File: config.mk
export PLATFORM = ihp-sg13g2
export DESIGN_NAME = serial_frame_sync
export DESIGN_NICKNAME = d
export VERILOG_FILES = /design/src/rtl/serial_frame_sync_pkg.sv /design/src/rtl/serial_frame_sync_deser.sv /design/src/rtl/serial_frame_sync.sv
export SDC_FILE = /design/constraint.sdc
export NUM_CORES = 1
export LEC_CHECK = 0
export BUFFER_PORTS_ARGS = -buffer_cell sg13g2_buf_2
export CORE_ASPECT_RATIO = 1.4
export CORE_MARGIN = 25
export CORE_UTILIZATION = 44
export CTS_CLUSTER_SIZE = 8
export DETAILED_ROUTE_END_ITERATION = 16
export PLACE_DENSITY_LB_ADDON = 0.15
export SYNTH_ARGS = -nofsm -noshare
export SYNTH_HDL_FRONTEND = slang
export SYNTH_SLANG_ARGS = --single-unit
export TNS_END_PERCENT = 100
File: constraint.sdc
create_clock -name clk -period 2.4 [get_ports clk]
set_input_delay 0.48 -clock clk [delete_from_list [all_inputs] [get_ports clk]]
set_output_delay 0.48 -clock clk [all_outputs]
set_load 0.01 [all_outputs]
File: src/rtl/serial_frame_sync_pkg.sv
// Shared types and helpers for the serial frame synchroniser.
// The optional statistics outputs are enabled by defining SERIAL_FRAME_SYNC_STATS_EN.
package serial_frame_sync_pkg;

    typedef enum logic [1:0] {
        HUNT   = 2'd0,
        VERIFY = 2'd1,
        LOCKED = 2'd2
    } state_t;

    localparam logic [7:0] SYNC_WORD_DEFAULT = 8'hA5;

    function automatic int frame_bits(input int data_w, input int frame_len);
        return (1 + frame_len) * data_w;
    endfunction

endpackage

File: src/rtl/serial_frame_sync_deser.sv
// Serial-to-parallel shifter with payload word-boundary strobes.
// Feeds the framing FSM with the post-shift window on every valid bit.
module sfs_deser #(
    parameter int DATA_W = 8,
    parameter int POS_W  = 6
) (
    input  logic              clk,
    input  logic              rst,
    input  logic              bit_in,
    input  logic              bit_vld,
    input  logic [POS_W-1:0]  pos,
    input  logic              pay_en,
    output logic [DATA_W-1:0] nsr,
    output logic [DATA_W-1:0] byte_out,
    output logic              byte_vld,
    output logic              frame_start
);

    logic [DATA_W-1:0] sr_r;
    logic [DATA_W-1:0] byte_r;
    logic              byte_vld_r;
    logic              frame_start_r;
    logic              word_end_s;
    logic              first_word_s;

    assign nsr          = {sr_r[DATA_W-2:0], bit_in};
    assign word_end_s   = (pos >= POS_W'(DATA_W)) && ((pos % POS_W'(DATA_W)) == POS_W'(DATA_W - 1));
    assign first_word_s = (pos == POS_W'(2 * DATA_W - 1));

    // Shift register and one-cycle payload strobes; byte_out holds between strobes.
    always_ff @(posedge clk or posedge rst) begin
        if (rst) begin
            sr_r          <= '0;
            byte_r        <= '0;
            byte_vld_r    <= 1'b0;
            frame_start_r <= 1'b0;
        end else begin
            byte_vld_r    <= 1'b0;
            frame_start_r <= 1'b0;
            if (bit_vld) begin
                sr_r <= nsr;
                if (pay_en && word_end_s) begin
                    byte_r        <= nsr;
                    byte_vld_r    <= 1'b1;
                    frame_start_r <= first_word_s;
                end
            end
        end
    end

    assign byte_out    = byte_r;
    assign byte_vld    = byte_vld_r;
    assign frame_start = frame_start_r;

endmodule

File: src/rtl/serial_frame_sync.sv
// Frame synchroniser: hunts for the sync word, verifies alignment, flywheels, deserialises payload.
// Define SERIAL_FRAME_SYNC_STATS_EN to add the frame_cnt / err_cnt statistics outputs.
module serial_frame_sync
    import serial_frame_sync_pkg::*;
#(
    parameter int                DATA_W    = 8,
    parameter logic [DATA_W-1:0] SYNC_WORD = DATA_W'(SYNC_WORD_DEFAULT),
    parameter int                FRAME_LEN = 4,
    parameter int                LOCK_CNT  = 3,
    parameter int                LOSS_CNT  = 2
) (
    input  logic              clk,
    input  logic              rst,
    input  logic              bit_in,
    input  logic              bit_vld,
    output logic [DATA_W-1:0] byte_out,
    output logic              byte_vld,
    output logic              frame_start,
    output logic              locked,
    output logic              sync_err
`ifdef SERIAL_FRAME_SYNC_STATS_EN
    ,
    output logic [15:0]       frame_cnt,
    output logic [15:0]       err_cnt
`endif
);

    localparam int FRAME_BITS = frame_bits(DATA_W, FRAME_LEN);
    localparam int POS_W      = $clog2(FRAME_BITS);
    localparam int GOOD_W     = $clog2(LOCK_CNT + 1);
    localparam int MISS_W     = $clog2(LOSS_CNT + 1);

    state_t            state_r, state_s;
    logic [POS_W-1:0]  pos_r, pos_s;
    logic [GOOD_W-1:0] good_cnt_r, good_cnt_s;
    logic [MISS_W-1:0] miss_cnt_r, miss_cnt_s;
    logic              locked_r, locked_s;
    logic              sync_err_r, sync_err_s;
    logic [DATA_W-1:0] nsr_s;
    logic              sync_match_s;
    logic              sync_slot_s;

    sfs_deser #(
        .DATA_W (DATA_W),
        .POS_W  (POS_W)
    ) u_deser (
        .clk         (clk),
        .rst         (rst),
        .bit_in      (bit_in),
        .bit_vld     (bit_vld),
        .pos         (pos_r),
        .pay_en      (state_r == LOCKED),
        .nsr         (nsr_s),
        .byte_out    (byte_out),
        .byte_vld    (byte_vld),
        .frame_start (frame_start)
    );

    assign sync_match_s = (nsr_s == SYNC_WORD);
    assign sync_slot_s  = bit_vld && (state_r != HUNT) && (pos_r == POS_W'(DATA_W - 1));

    // State, position and alignment counters.
    always_ff @(posedge clk or posedge rst) begin
        if (rst) begin
            state_r    <= HUNT;
            pos_r      <= '0;
            good_cnt_r <= '0;
            miss_cnt_r <= '0;
            locked_r   <= 1'b0;
            sync_err_r <= 1'b0;
        end else begin
            state_r    <= state_s;
            pos_r      <= pos_s;
            good_cnt_r <= good_cnt_s;
            miss_cnt_r <= miss_cnt_s;
            locked_r   <= locked_s;
            sync_err_r <= sync_err_s;
        end
    end

    // Next-state logic: sliding search in HUNT, slot checks only once aligned.
    always_comb begin
        state_s    = state_r;
        pos_s      = pos_r;
        good_cnt_s = good_cnt_r;
        miss_cnt_s = miss_cnt_r;
        locked_s   = locked_r;
        sync_err_s = 1'b0;
        if (bit_vld) begin
            if (pos_r == POS_W'(FRAME_BITS - 1)) begin
                pos_s = '0;
            end else begin
                pos_s = pos_r + POS_W'(1);
            end
            case (state_r)
                HUNT: begin
                    if (sync_match_s) begin
                        pos_s      = POS_W'(DATA_W);
                        good_cnt_s = GOOD_W'(1);
                        if (LOCK_CNT <= 1) begin
                            state_s    = LOCKED;
                            locked_s   = 1'b1;
                            miss_cnt_s = '0;
                        end else begin
                            state_s = VERIFY;
                        end
                    end else begin
                        pos_s      = '0;
                        good_cnt_s = '0;
                    end
                end
                VERIFY: begin
                    if (sync_slot_s && sync_match_s) begin
                        if (int'(good_cnt_r) + 1 >= LOCK_CNT) begin
                            state_s    = LOCKED;
                            good_cnt_s = GOOD_W'(LOCK_CNT);
                            miss_cnt_s = '0;
                            locked_s   = 1'b1;
                        end else begin
                            good_cnt_s = good_cnt_r + GOOD_W'(1);
                        end
                    end else if (sync_slot_s) begin
                        state_s    = HUNT;
                        good_cnt_s = '0;
                        pos_s      = '0;
                    end else begin
                        good_cnt_s = good_cnt_r;
                    end
                end
                LOCKED: begin
                    if (sync_slot_s && sync_match_s) begin
                        miss_cnt_s = '0;
                    end else if (sync_slot_s) begin
                        sync_err_s = 1'b1;
                        if (int'(miss_cnt_r) + 1 >= LOSS_CNT) begin
                            state_s    = HUNT;
                            locked_s   = 1'b0;
                            miss_cnt_s = MISS_W'(LOSS_CNT);
                            good_cnt_s = '0;
                            pos_s      = '0;
                        end else begin
                            miss_cnt_s = miss_cnt_r + MISS_W'(1);
                        end
                    end else begin
                        miss_cnt_s = miss_cnt_r;
                    end
                end
                default: begin
                    state_s    = HUNT;
                    pos_s      = '0;
                    good_cnt_s = '0;
                    miss_cnt_s = '0;
                    locked_s   = 1'b0;
                end
            endcase
        end else begin
            pos_s = pos_r;
        end
    end

    assign locked   = locked_r;
    assign sync_err = sync_err_r;

`ifdef SERIAL_FRAME_SYNC_STATS_EN
    logic [15:0] frame_cnt_r;
    logic [15:0] err_cnt_r;

    // Good-sync and sync-error event counters, free-running modulo 2^16.
    always_ff @(posedge clk or posedge rst) begin
        if (rst) begin
            frame_cnt_r <= 16'd0;
            err_cnt_r   <= 16'd0;
        end else begin
            if (sync_slot_s && sync_match_s && (state_r == LOCKED)) begin
                frame_cnt_r <= frame_cnt_r + 16'd1;
            end
            if (sync_err_s) begin
                err_cnt_r <= err_cnt_r + 16'd1;
            end
        end
    end

    assign frame_cnt = frame_cnt_r;
    assign err_cnt   = err_cnt_r;
`endif

endmodule
* Word level (Yosys, flattened, before mapping)
Cells that the tools add are included.
** Word-level totals
- Bits in registers :: 31
- Output and inout port bits :: 12
** Cells by class
- Add/sub/neg operators :: 5
- $lt $le $gt $ge :: 3
- Equality and inequality tests :: 16
- Mux-type cells :: 40
- Bitwise gates (word level) :: 1
- Reductions and logical operators :: 12
** Operator list (count)
- $mux W6 :: 6
- $mux W2 :: 14
- $pmux W2 S3 :: 3
- $pmux W6 S3 :: 1
- $mux W1 :: 14
- $reduce_and A7 Y1 :: 2
- $ne A2 B2 Y1 const B :: 6
- $reduce_and A5 Y1 :: 2
- $ne A3 B3 Y1 const B :: 3
- $eq A8 B8 Y1 const B :: 1
- $add A2 B1 Y3 const B :: 2
- $add A6 B1 Y6 const B :: 1
- $eq A6 B3 Y1 const B :: 1
- $eq A6 B4 Y1 const B :: 1
- $eq A6 B6 Y1 const B :: 1
- $ge A3 B2 Y1 const B :: 2
- $ge A6 B4 Y1 const B :: 1
- $logic_and A1 B1 Y1 :: 5
- $add A2 B1 Y2 const B :: 2
- $mux W4 :: 1
- $eq A3 B3 Y1 const B :: 1
- $pmux W1 S3 :: 1
- $eq A2 B1 Y1 const B :: 1
- $eq A2 B2 Y1 const B :: 1
- 4 further kinds :: 4

* Logic depth before layout (Yosys ltp)
Gate-level depths: netlist of the first run.
- Depth after elaboration :: 7
- Mapped depth :: 6
- Depth with buffers taken out :: 5

* Hierarchy
Synthesis of the first run repeated with hierarchy kept, for this count alone.
** Unflattened totals
- Cells, all modules :: 145
- Area total of the unflattened synthesis :: 2783.1 µm²
** By module, submodules not included
- serial_frame_sync :: times used 1, cells each 102, area each 1518.4 µm²
- sfs_deser :: times used 1, cells each 43, area each 1264.6 µm²

* Worst setup path after synthesis of the first run
OpenSTA, ideal clock, no wires.
- Path type :: input port to flip-flop
- From :: input bit_vld
- To :: register good_cnt_r[0]
- Setup time :: 0.122 ns
- Data arrival time :: 1.225 ns
- Path slack :: 1.053 ns
- Cell stages on the path :: 6
- Buffers on the path :: 1
- Path through :: buf_8 > and4_2 > nand3_1 > nor2b_1 > nor3_2 > mux2_1
** Between the ends
- Word-level cells in the longest chain between the ends :: 5
- Elaborated cells between the ends (all ways) :: 9
- Those cells by class :: eq/ne: 3; mux: 2; reduce/logical: 4
** RTL lines
- start, declared :: line serial_frame_sync.sv:15 : input logic bit_vld,
- $logic_and A1 B1 Y1 (2 in series) :: line serial_frame_sync.sv:60 : assign sync_slot_s = bit_vld && (state_r != HUNT) && (pos_r == POS_W'(DATA_W - 1));
- $logic_and A1 B1 Y1 :: line serial_frame_sync.sv:113, serial_frame_sync.sv:131
- $ne A3 B3 Y1 (no line) (tied with other cells)
- $reduce_and A5 Y1 (no line) / $pmux W2 S3 (equally long branches)
- end signal, assigned :: line serial_frame_sync.sv:74 : good_cnt_r <= good_cnt_s;
- end, declared :: line serial_frame_sync.sv:35 : logic [GOOD_W-1:0] good_cnt_r, good_cnt_s;
Several ways; a longest one is shown, not always the timed one.
A chain may end at the register's enable or synchronous reset.

* Worst setup path after layout of the first run
Same ends and word-level chain as after synthesis.

==> flow_metrics.env, run 1 <==
export IMPL_cts_tree="built"
export IMPL_synth_compound_area_share_pct=6.89
export IMPL_cts_resized=0
export IMPL_critical_path_arrival_ns=1.54
export IMPL_leakagePower_uw=0.199
export IMPL_drc=0
export IMPL_worst_pin_slew_ns=0.402
export IMPL_min_path_cells=2
export IMPL_yosys_warnings=1
export IMPL_dieArea_um2=16500
export IMPL_hp_class="reg2reg"
export IMPL_ys_seq_elements=31
export IMPL_slew_headroom_pct=84.0
export IMPL_grt_setup_unrepaired="false"
export IMPL_postSynthAreaPerCell_um2=19.4
export IMPL_cts_sinks=31
export IMPL_antenna_cells=0
export IMPL_die_y_um=142
export IMPL_hold_path_startpoint="miss_cnt_r[1]"
export IMPL_vdd_drop_max_uv=3670
export IMPL_powerDensity_nw_per_um2=522
export IMPL_crit_type="in2reg"
export IMPL_ant_nets=0
export IMPL_max_cap_viol_count=0
export IMPL_status="complete, no violations"
export IMPL_rr_worst_depth=5
export IMPL_cts_buffers=9
export IMPL_grt_pass1_wl_mm=6.91
export IMPL_start_kind="input port"
export IMPL_fin_tns_setup_ns=0
export IMPL_timing_rr_end="miss_cnt_r[0]"
export IMPL_postSynthCellCount=138
export IMPL_start_util_pct=45.3
export IMPL_overflow=0
export IMPL_synth_top_area_share_pct=56.6
export IMPL_drive_gt1_share_pct=18.0
export IMPL_grt_total_usage_pct=3.96
export IMPL_antenna_found_initial=0
export IMPL_die_w_um=116
export IMPL_port_buffers=15
export IMPL_synthesis_area_um2=2680
export IMPL_drt_initial_drc_count=90
export IMPL_ys_seq_area_share_pct=56.6
export IMPL_power_uw=1550
export IMPL_synth_xor_area_share_pct=2.16
export IMPL_synth_comb_area_leader="simple AND/OR/NAND/NOR gates"
export IMPL_fin_crit_sh_pct=60.2
export IMPL_wl_per_cell_um=26.0
export IMPL_clock_fmax_ghz=0.692
export IMPL_rr_startpoint="u_deser.sr_r[1]"
export IMPL_clk_pin_slew_ns=0.04
export IMPL_min_to="miss_cnt_r[1]"
export IMPL_drv_fanout=0
export IMPL_ys_types=27
export IMPL_detail_route_first_pass_iterations=4
export IMPL_dr_total_vias=1056
export IMPL_place_congestion=0.455
export IMPL_maxSlewViolCount=0
export IMPL_hold_viol_final=0
export IMPL_post_dp_hpwl_mm=3.35
export IMPL_core_area_um2=5920
export IMPL_synth_area_mux_share_pct=11.5
export IMPL_fin_nets=172
export IMPL_cts_hold_fix_buffers=0
export IMPL_synthSimpleGateAreaFrac_pct=19.3
export IMPL_grt_max_degree=9
export IMPL_final_setup_viol_count=0
export IMPL_layout_min_cycle_time_ns=1.44
export IMPL_io_pins=16
export IMPL_viasPerCell=6.32
export IMPL_cp_end_kind="flip-flop"
export IMPL_crit_fanout=8
export IMPL_grt_pass1_vias=1036
export IMPL_rows=24
export IMPL_required_ns=2.50
export IMPL_htreeDepth=3
export IMPL_synth_largest_area_cell="dfrbpq_1"
export IMPL_clock_latency_ns=0.22
export IMPL_taps=0
export IMPL_area_growth_syn_to_layout_pct=10.5
export IMPL_fin_cells=167
export IMPL_synth_area_leaders="dfrbpq_1, mux2_1, o21ai_1"
export IMPL_wl_mm=4.34
export IMPL_r2r_slack_ns=1.10
export IMPL_root_buffer="buf_4"
export IMPL_syn_nets=142
export IMPL_dp_cells=157
export IMPL_postCtsSetupBuffers=0
export IMPL_skew_ns=0.00514
export IMPL_cts_buffer_depth=2
through the flow:
stage	utilization [%]	hold WS [ns]	setup WS, ns	area, µm²
after global routing	50.1	0.310	0.876	2960
after CTS	50.1	0.304	0.958	2960
final	50.1	0.306	0.955	2960
after detailed placement	47.8	0.292	0.732	2830
after floorplan	-	0.273	1.05	2680
after global placement	47.8	0.289	0.726	2830
critical path: stages:
cell and delay, ns:
buf_2 0.06, buf_1 0.15, and4_2 0.25, nand3_1 0.19
nor2b_1 0.13, nor3_2 0.10, mux2_1 0.18
per-layer routing:
metal   GRT usage [%]  vias to the layer above  wire length [µm]
Metal5              0                        -                 0
Metal4              0                        0               163
Metal3           5.11                       30              1690
Metal2           11.7                      462              2490
Metal1              -                      564                 -
kinds of logic (layout without fill, tap and decap cells):
| logic type | after synthesis | count (layout) |
|---|---|---|
| and+or+nand+nor | 55 | 55 |
| buffers and inverters | 12 | 41 |
| DFF | 31 | 31 |
| AOI/OAI and AO/OA | 19 | 19 |
| muxes | 17 | 17 |
| xor gates and xnor gates | 4 | 4 |
layout make-up:
class | count | area (µm²)
timing repair buffer | 24 | 201
multi-input combinational | 95 | 1070
sequential | 31 | 1520
inverter | 7 | 38.1
clock inverter | 1 | 5.44
fill | 341 | 2960
clock buffer | 9 | 131
flip-flops by register name, summed over array words and instances (netlist names):
name                 flops
u_deser.frame_start      1
state_r                  2
sync_err                 1
miss_cnt_r               2
u_deser.byte_vld         1
locked                   1
u_deser.sr_r             7
pos_r                    6
u_deser.byte_out         8
good_cnt_r               2
cells in the mapped netlist:
cell	instances
a221oi_1	1
nand4_1	3
nor4_1	1
xnor2_1	2
o21ai_1	10
nand2b_1	5
inv_1	7
and2_1	2
xor2_1	2
and4_2	1
mux2_1	17
nand2_1	6
dfrbpq_1	31
or3_1	1
a21o_1	1
nor2b_1	7
buf_8	1
nand2_2	1
nor2_1	10
or2_1	4
nor3_1	6
buf_1	2
nand3_1	4
a22oi_1	2
nor3_2	4
a21oi_1	5
buf_2	2
report_power, final:
group          total, µW  switching (µW)  internal [µW]
clock                257             119            138
combinational        296             143            153
sequential           994            86.0            908
total               1550             348           1200
cells in the final DEF (no fill, tap or decap), types with 3 or more instances in the layout:
| cell type | n |
|---|---|
| nand4_1 | 3 |
| a21oi_1 | 5 |
| buf_2 | 15 |
| buf_4 | 9 |
| o21ai_1 | 10 |
| dfrbpq_1 | 31 |
| nor2_1 | 10 |
| nand3_1 | 4 |
| mux2_1 | 17 |
| inv_1 | 8 |
| nor3_2 | 4 |
| nor2b_1 | 7 |
| nor3_1 | 6 |
| nand2b_1 | 5 |
| or2_1 | 4 |
| buf_1 | 9 |
| nand2_1 | 6 |
how the worst max path moves through the flow:
stage                  from       endpoint  slack [ns]  cells after the start
floorplan           bit_vld  good_cnt_r[0]        1.05                      6
global placement    bit_vld  good_cnt_r[0]        0.73                      7
detailed placement  bit_vld  good_cnt_r[0]        0.73                      7
CTS                 bit_vld  good_cnt_r[0]        0.96                      7
global route        bit_vld  good_cnt_r[0]        0.88                      7
finish              bit_vld  good_cnt_r[0]        0.96                      7
(Power assumes the default switching activity.)
==> run 2: changes to the inputs <==
--- a/config.mk
+++ b/config.mk
@@ -5,6 +5,7 @@
 export SDC_FILE = /design/constraint.sdc
 export NUM_CORES = 1
 export LEC_CHECK = 0
+export ABC_AREA = 1
 export BUFFER_PORTS_ARGS = -buffer_cell sg13g2_buf_2
 export CORE_ASPECT_RATIO = 1.4
 export CORE_MARGIN = 25
==> constraint.sdc (replaced) <==
create_clock -name clk -period 1.5 [get_ports clk]
set_input_delay 0.3 -clock clk [delete_from_list [all_inputs] [get_ports clk]]
set_output_delay 0.3 -clock clk [all_outputs]
set_load 0.01 [all_outputs]
==> flow_metrics.env, run 2 <==
export IMPL_die_w_um=117
export IMPL_start_kind="flip-flop"
export IMPL_core_area_um2=6010
export IMPL_critical_path_arrival_ns=1.32
export IMPL_max_stage_delay_ns=0.21
export IMPL_fin_tns_setup_ns=0
export IMPL_vdd_drop_max_uv=4600
export IMPL_syn_nets=179
export IMPL_cts_buffers=9
export IMPL_cp_end_kind="flip-flop"
export IMPL_grt_pass1_vias=1267
export IMPL_ant_nets=0
export IMPL_drive_gt1_share_pct=19.8
export IMPL_post_dp_hpwl_mm=3.43
export IMPL_port_buffers=15
export IMPL_io_pins=16
export IMPL_taps=0
export IMPL_place_congestion=0.506
export IMPL_ys_types=25
export IMPL_yosysMostFrequentCell="nand2_1"
export IMPL_skew_ns=0.00514
export IMPL_largest_register_ffs=8
export IMPL_critPathTopFamily="simple AND/OR/NAND/NOR gates"
export IMPL_layout_cells_most_common_list="nand2_1, dfrbpq_1, inv_1"
export IMPL_cts_resized=0
export IMPL_grt_total_usage_pct=4.08
export IMPL_ys_flop_type="dfrbpq_1"
export IMPL_leakagePower_uw=0.196
export IMPL_synth_area_mux_share_pct=0.662
export IMPL_status="complete, no violations"
export IMPL_fin_crit_sh_pct=80.8
export IMPL_detail_route_first_pass_iterations=4
export IMPL_synth_area_leaders="dfrbpq_1, nand2_1, o21ai_1"
export IMPL_layout_min_cycle_time_ns=1.21
export IMPL_rows=24
export IMPL_wl_per_cell_um=21.0
export IMPL_comb_power_share_pct=7.1
export IMPL_hold_worst_slack_ns=0.273
export IMPL_wl_mm=4.36
export IMPL_final_core_util_pct=50.5
export IMPL_hp_class="in2reg"
export IMPL_maxSlewViolCount=0
export IMPL_synth_compound_area_share_pct=9.13
export IMPL_cts_tree="built"
export IMPL_start_util_pct=45.6
export IMPL_worst_pin_slew_ns=0.284
export IMPL_p_int_uw=1460
export IMPL_clk_pin_slew_ns=0.04
export IMPL_synthesis_area_um2=2740
export IMPL_antenna_cells=0
export IMPL_grt_max_degree=9
export IMPL_final_common_cell="nand2_1"
export IMPL_slew_headroom_pct=88.7
export IMPL_placed_area_um2=2900
export IMPL_powerDensity_nw_per_um2=579
export IMPL_synth_top_area_share_pct=55.4
export IMPL_synth_xor_area_share_pct=0
export IMPL_overflow=0
export IMPL_postCtsSetupBuffers=0
export IMPL_htreeDepth=3
export IMPL_drt_initial_drc_count=76
export IMPL_clkPwrFrac_pct=23.4
export IMPL_path_cells="inv_1, nand2_1, nand2_1, nor2_2, nor2_2, nor3_2, nand2_2, nand2_1, nand2_1"
export IMPL_switching_power_uw=292
export IMPL_postSynthAreaPerCell_um2=15.7
export IMPL_crit_top_cell="nand2_1"
export IMPL_clock_fmax_ghz=0.825
export IMPL_yosys_warnings=1
export IMPL_fin_nets=212
export IMPL_crit_type="reg2reg"
export IMPL_sw_frac_of_total_pct=16.6
export IMPL_antenna_found_initial=0
export IMPL_grt_pass1_wl_mm=7.33
export IMPL_area_growth_syn_to_layout_pct=10.7
export IMPL_synth_largest_area_cell="dfrbpq_1"
export IMPL_ys_seq_elements=31
export IMPL_slowest_stage="dfrbpq_1"
export IMPL_synth_comb_area_leader="simple AND/OR/NAND/NOR gates"
export IMPL_postSynthCellCount=175
export IMPL_dieArea_um2=16700
export IMPL_root_buffer="buf_4"
export IMPL_synthSimpleGateAreaFrac_pct=27.3
export IMPL_cts_hold_fix_buffers=0
export IMPL_drv_fanout=0
export IMPL_ys_seq_area_share_pct=55.4
export IMPL_viasPerCell=5.84
export IMPL_synthTopCellsByCount="nand2_1, dfrbpq_1, inv_1, o21ai_1, nor2_1"
export IMPL_final_setup_viol_count=0
export IMPL_die_y_um=143
export IMPL_crit_fanout=6
export IMPL_pwr_share_seq_pct=69.6
export IMPL_hold_viol_final=0
export IMPL_max_cap_viol_count=0
export IMPL_grt_setup_unrepaired="false"
export IMPL_path_buf_inv=1
export IMPL_drc=0
export IMPL_stdcell_area_um2=3030
export IMPL_cts_sinks=31
export IMPL_cts_buffer_depth=2
export IMPL_dr_total_vias=1208
export IMPL_clock_latency_ns=0.22
export IMPL_required_ns=1.61
run 2: changes by cell type after synthesis, sizes merged, moves of 3 or more:
cell    before  now
o21ai       10   19
nor2b        7    3
mux2        17    1
nor2        10   19
nand2        7   48
inv          7   22
nand2b       5    2
or2          4    1
run 2: layer usage:
layer / track usage (%) / up-vias / routed length (µm)
Metal5: 0 / - / 0
Metal4: 0.261 / 0 / 112
Metal3: 6.39 / 25 / 1980
Metal2: 10.2 / 535 / 2260
Metal1: - / 648 / -
run 2: tightest hold or removal path, stage by stage:
cell and delay, ns:
buf_2 0.07, nand2_1 0.03, o21ai_1 0.05
run 2: final cells by class:
type                    instances  area (µm²)
fillers                       364        2980
flip-flops and latches         31        1520
clock inverters                 1        5.44
clock buffers                   9         131
inverters                      22         136
multi-input cells             118        1020
repair buffers                 26         225
run 2: worst paths after layout:
| path | from | cells after the start | end | slack, ns |
|---|---|---|---|---|
| max | state_r[0] | 9 | state_r[1] | 0.29 |
| min | bit_in | 3 | u_deser.sr_r[0] | 0.27 |
| max reg2reg | state_r[0] | 9 | state_r[1] | 0.29 |
| min reg2reg | pos_r[5] | 1 | u_deser.frame_start | 0.28 |
| max in group asynchronous | rst | 3 | good_cnt_r[1] | 0.80 |
| min in group asynchronous | rst | 2 | miss_cnt_r[1] | 0.42 |
run 2: metrics by stage:
stage / setup slack, ns / power [µW] / instances
5_1_grt: 0.127 / 1830 / 207
3_5_place_dp: 0.227 / 1360 / 197
3_3_place_gp: 0.255 / 1360 / 197
4_1_cts: 0.300 / 1770 / 207
2_1_floorplan: 0.324 / 1330 / 175
6_report: 0.288 / 1760 / 207
run 2: cells by family after synthesis:
group	count (synthesis)
compound gates	27
buf+inv	26
flops	31
mux	1
simple gates	90
run 2: power by group through the flow:
stage | sequential [µW] | combinational (µW) | clock [µW]
3_5_place_dp | 1230 | 125 | 0
6_report | 1220 | 124 | 410
3_3_place_gp | 1230 | 124 | 0
2_1_floorplan | 1230 | 99.8 | 0
5_1_grt | 1230 | 143 | 456
4_1_cts | 1220 | 125 | 421
==> run 3: changes to the inputs <==
--- a/config.mk
+++ b/config.mk
@@ -5,7 +5,7 @@
 export SDC_FILE = /design/constraint.sdc
 export NUM_CORES = 1
 export LEC_CHECK = 0
-export ABC_AREA = 1
+export ABC_AREA = 0
 export BUFFER_PORTS_ARGS = -buffer_cell sg13g2_buf_2
 export CORE_ASPECT_RATIO = 1.4
 export CORE_MARGIN = 25
==> constraint.sdc (replaced) <==
create_clock -name clk -period 1.1 [get_ports clk]
set_input_delay 0.22 -clock clk [delete_from_list [all_inputs] [get_ports clk]]
set_output_delay 0.22 -clock clk [all_outputs]
set_load 0.01 [all_outputs]
==> flow_metrics.env, run 3 (synthesis gave the netlist of run 1 again) <==
export IMPL_timing_rr_end="miss_cnt_r[0]"
export IMPL_grt_total_usage_pct=4.29
export IMPL_clock_latency_ns=0.22
export IMPL_dr_total_vias=1159
export IMPL_placed_area_um2=2990
export IMPL_vdd_drop_max_uv=5850
export IMPL_critical_path_arrival_ns=1.15
export IMPL_wl_mm=4.62
export IMPL_slew_headroom_pct=90.9
export IMPL_max_stage_delay_ns=0.21
export IMPL_rr_worst_depth=5
export IMPL_fin_nets=199
export IMPL_slowest_stage="and4_2"
export IMPL_taps=0
export IMPL_port_buffers=15
export IMPL_final_common_cell="buf_1"
export IMPL_largest_register_ffs=8
export IMPL_clock_fmax_ghz=0.958
export IMPL_die_w_um=116
export IMPL_layout_cells_most_common_list="buf_1, dfrbpq_1, mux2_1, buf_2, buf_4"
export IMPL_min_path_cells=3
export IMPL_dp_cells=175
export IMPL_cts_tree="built"
export IMPL_final_setup_viol_count=0
export IMPL_start_kind="flip-flop"
export IMPL_hold_worst_slack_ns=0.275
export IMPL_path_cells="and4_2, nand2_2, nor3_2, or2_1, mux2_1"
export IMPL_rr_startpoint="pos_r[1]"
export IMPL_post_dp_hpwl_mm=3.51
export IMPL_grt_max_degree=9
export IMPL_start_util_pct=45.3
export IMPL_fin_crit_sh_pct=94.9
export IMPL_drive_gt1_share_pct=24.2
export IMPL_area_growth_syn_to_layout_pct=20.4
export IMPL_die_y_um=142
export IMPL_wl_per_cell_um=23.8
export IMPL_max_cap_viol_count=0
export IMPL_ant_nets=0
export IMPL_antenna_cells=0
export IMPL_drc=0
export IMPL_drv_fanout=0
export IMPL_layout_min_cycle_time_ns=1.04
export IMPL_htreeDepth=3
export IMPL_min_to="u_deser.sr_r[0]"
export IMPL_antenna_found_initial=0
export IMPL_powerDensity_nw_per_um2=1090
export IMPL_io_pins=16
export IMPL_status="complete, no violations"
export IMPL_detail_route_first_pass_iterations=4
export IMPL_grt_pass1_vias=1162
export IMPL_clk_pin_slew_ns=0.04
export IMPL_leakagePower_uw=0.187
export IMPL_required_ns=1.20
export IMPL_crit_fanout=4
export IMPL_overflow=0
export IMPL_worst_pin_slew_ns=0.228
export IMPL_dieArea_um2=16500
export IMPL_hold_viol_final=0
export IMPL_cts_hold_fix_buffers=0
export IMPL_drt_initial_drc_count=67
export IMPL_hp_class="in2reg"
export IMPL_stdcell_area_um2=3230
export IMPL_hold_path_startpoint="bit_in"
export IMPL_r2r_slack_ns=0.06
export IMPL_cts_sinks=31
export IMPL_cts_buffer_depth=2
export IMPL_root_buffer="buf_4"
export IMPL_grt_pass1_wl_mm=7.60
export IMPL_grt_setup_unrepaired="true"
export IMPL_cp_end_kind="flip-flop"
export IMPL_core_area_um2=5920
export IMPL_skew_ns=0.00800
export IMPL_cts_buffers=9
export IMPL_viasPerCell=5.97
export IMPL_fin_cells=194
export IMPL_rows=24
export IMPL_place_congestion=0.463
export IMPL_maxSlewViolCount=0
export IMPL_crit_type="reg2reg"
==> run 3: critical path: cells and delay by family (launching register included) <==
family           cells  cell delay, ns
muxes                1            0.16
and+or+nand+nor      4            0.56
DFF                  1            0.20
==> run 3: per-layer routing <==
| layer | vias up | routed length [µm] | GRT usage [%] |
|---|---|---|---|
| Metal5 | - | 0 | 0 |
| Metal4 | 0 | 138 | 0 |
| Metal3 | 30 | 1850 | 6.01 |
| Metal2 | 513 | 2640 | 12.0 |
| Metal1 | 616 | - | - |
==> run 3: power breakdown <==
| group | total (µW) | internal [µW] | switching, µW |
|---|---|---|---|
| registers | 2150 | 2000 | 152 |
| logic | 794 | 411 | 384 |
| clock network | 568 | 301 | 267 |
==> run 3: layout make-up <==
class / count / area, µm²
Multi-Input combinational cell: 95 / 1090
Clock buffer: 9 / 131
Clock inverter: 1 / 5.44
Fill cell: 321 / 2690
Sequential cell: 31 / 1530
Timing Repair Buffer: 51 / 432
Inverter: 7 / 38.1
==> run 3: worst max path at each step <==
stage | from | end | slack, ns | cells after the start
after floorplan | bit_vld | good_cnt_r[0] | 0.01 | 6
after global placement | bit_in | good_cnt_r[1] | -0.06 | 7
after detailed placement | bit_in | miss_cnt_r[0] | -0.06 | 7
after CTS | u_deser.sr_r[6] | miss_cnt_r[0] | 0.009 | 6
after global routing | pos_r[4] | good_cnt_r[1] | -0.01 | 6
final | pos_r[1] | miss_cnt_r[0] | 0.06 | 5
==> run 3: repair_timing <==
item	4_1_cts	5_1_grt
pin swaps	0	8
cloned	0	0
setup endpoints to repair	1	6
setup buffers	0	9
gates resized for setup	1	12
==> run 3: per-stage QoR <==
step / utilization (%) / setup TNS (ns) / power (µW) / setup WS (ns)
finish: 54.6 / 0 / 3510 / 0.0563
CTS: 52.9 / 0 / 3470 / 0.00940
detailed placement: 50.5 / -0.159 / 2900 / -0.0610
floorplan: - / 0 / 2580 / 0.0131
global route: 54.6 / -0.0308 / 3700 / -0.0138
global placement: 50.5 / -0.127 / 2880 / -0.0614
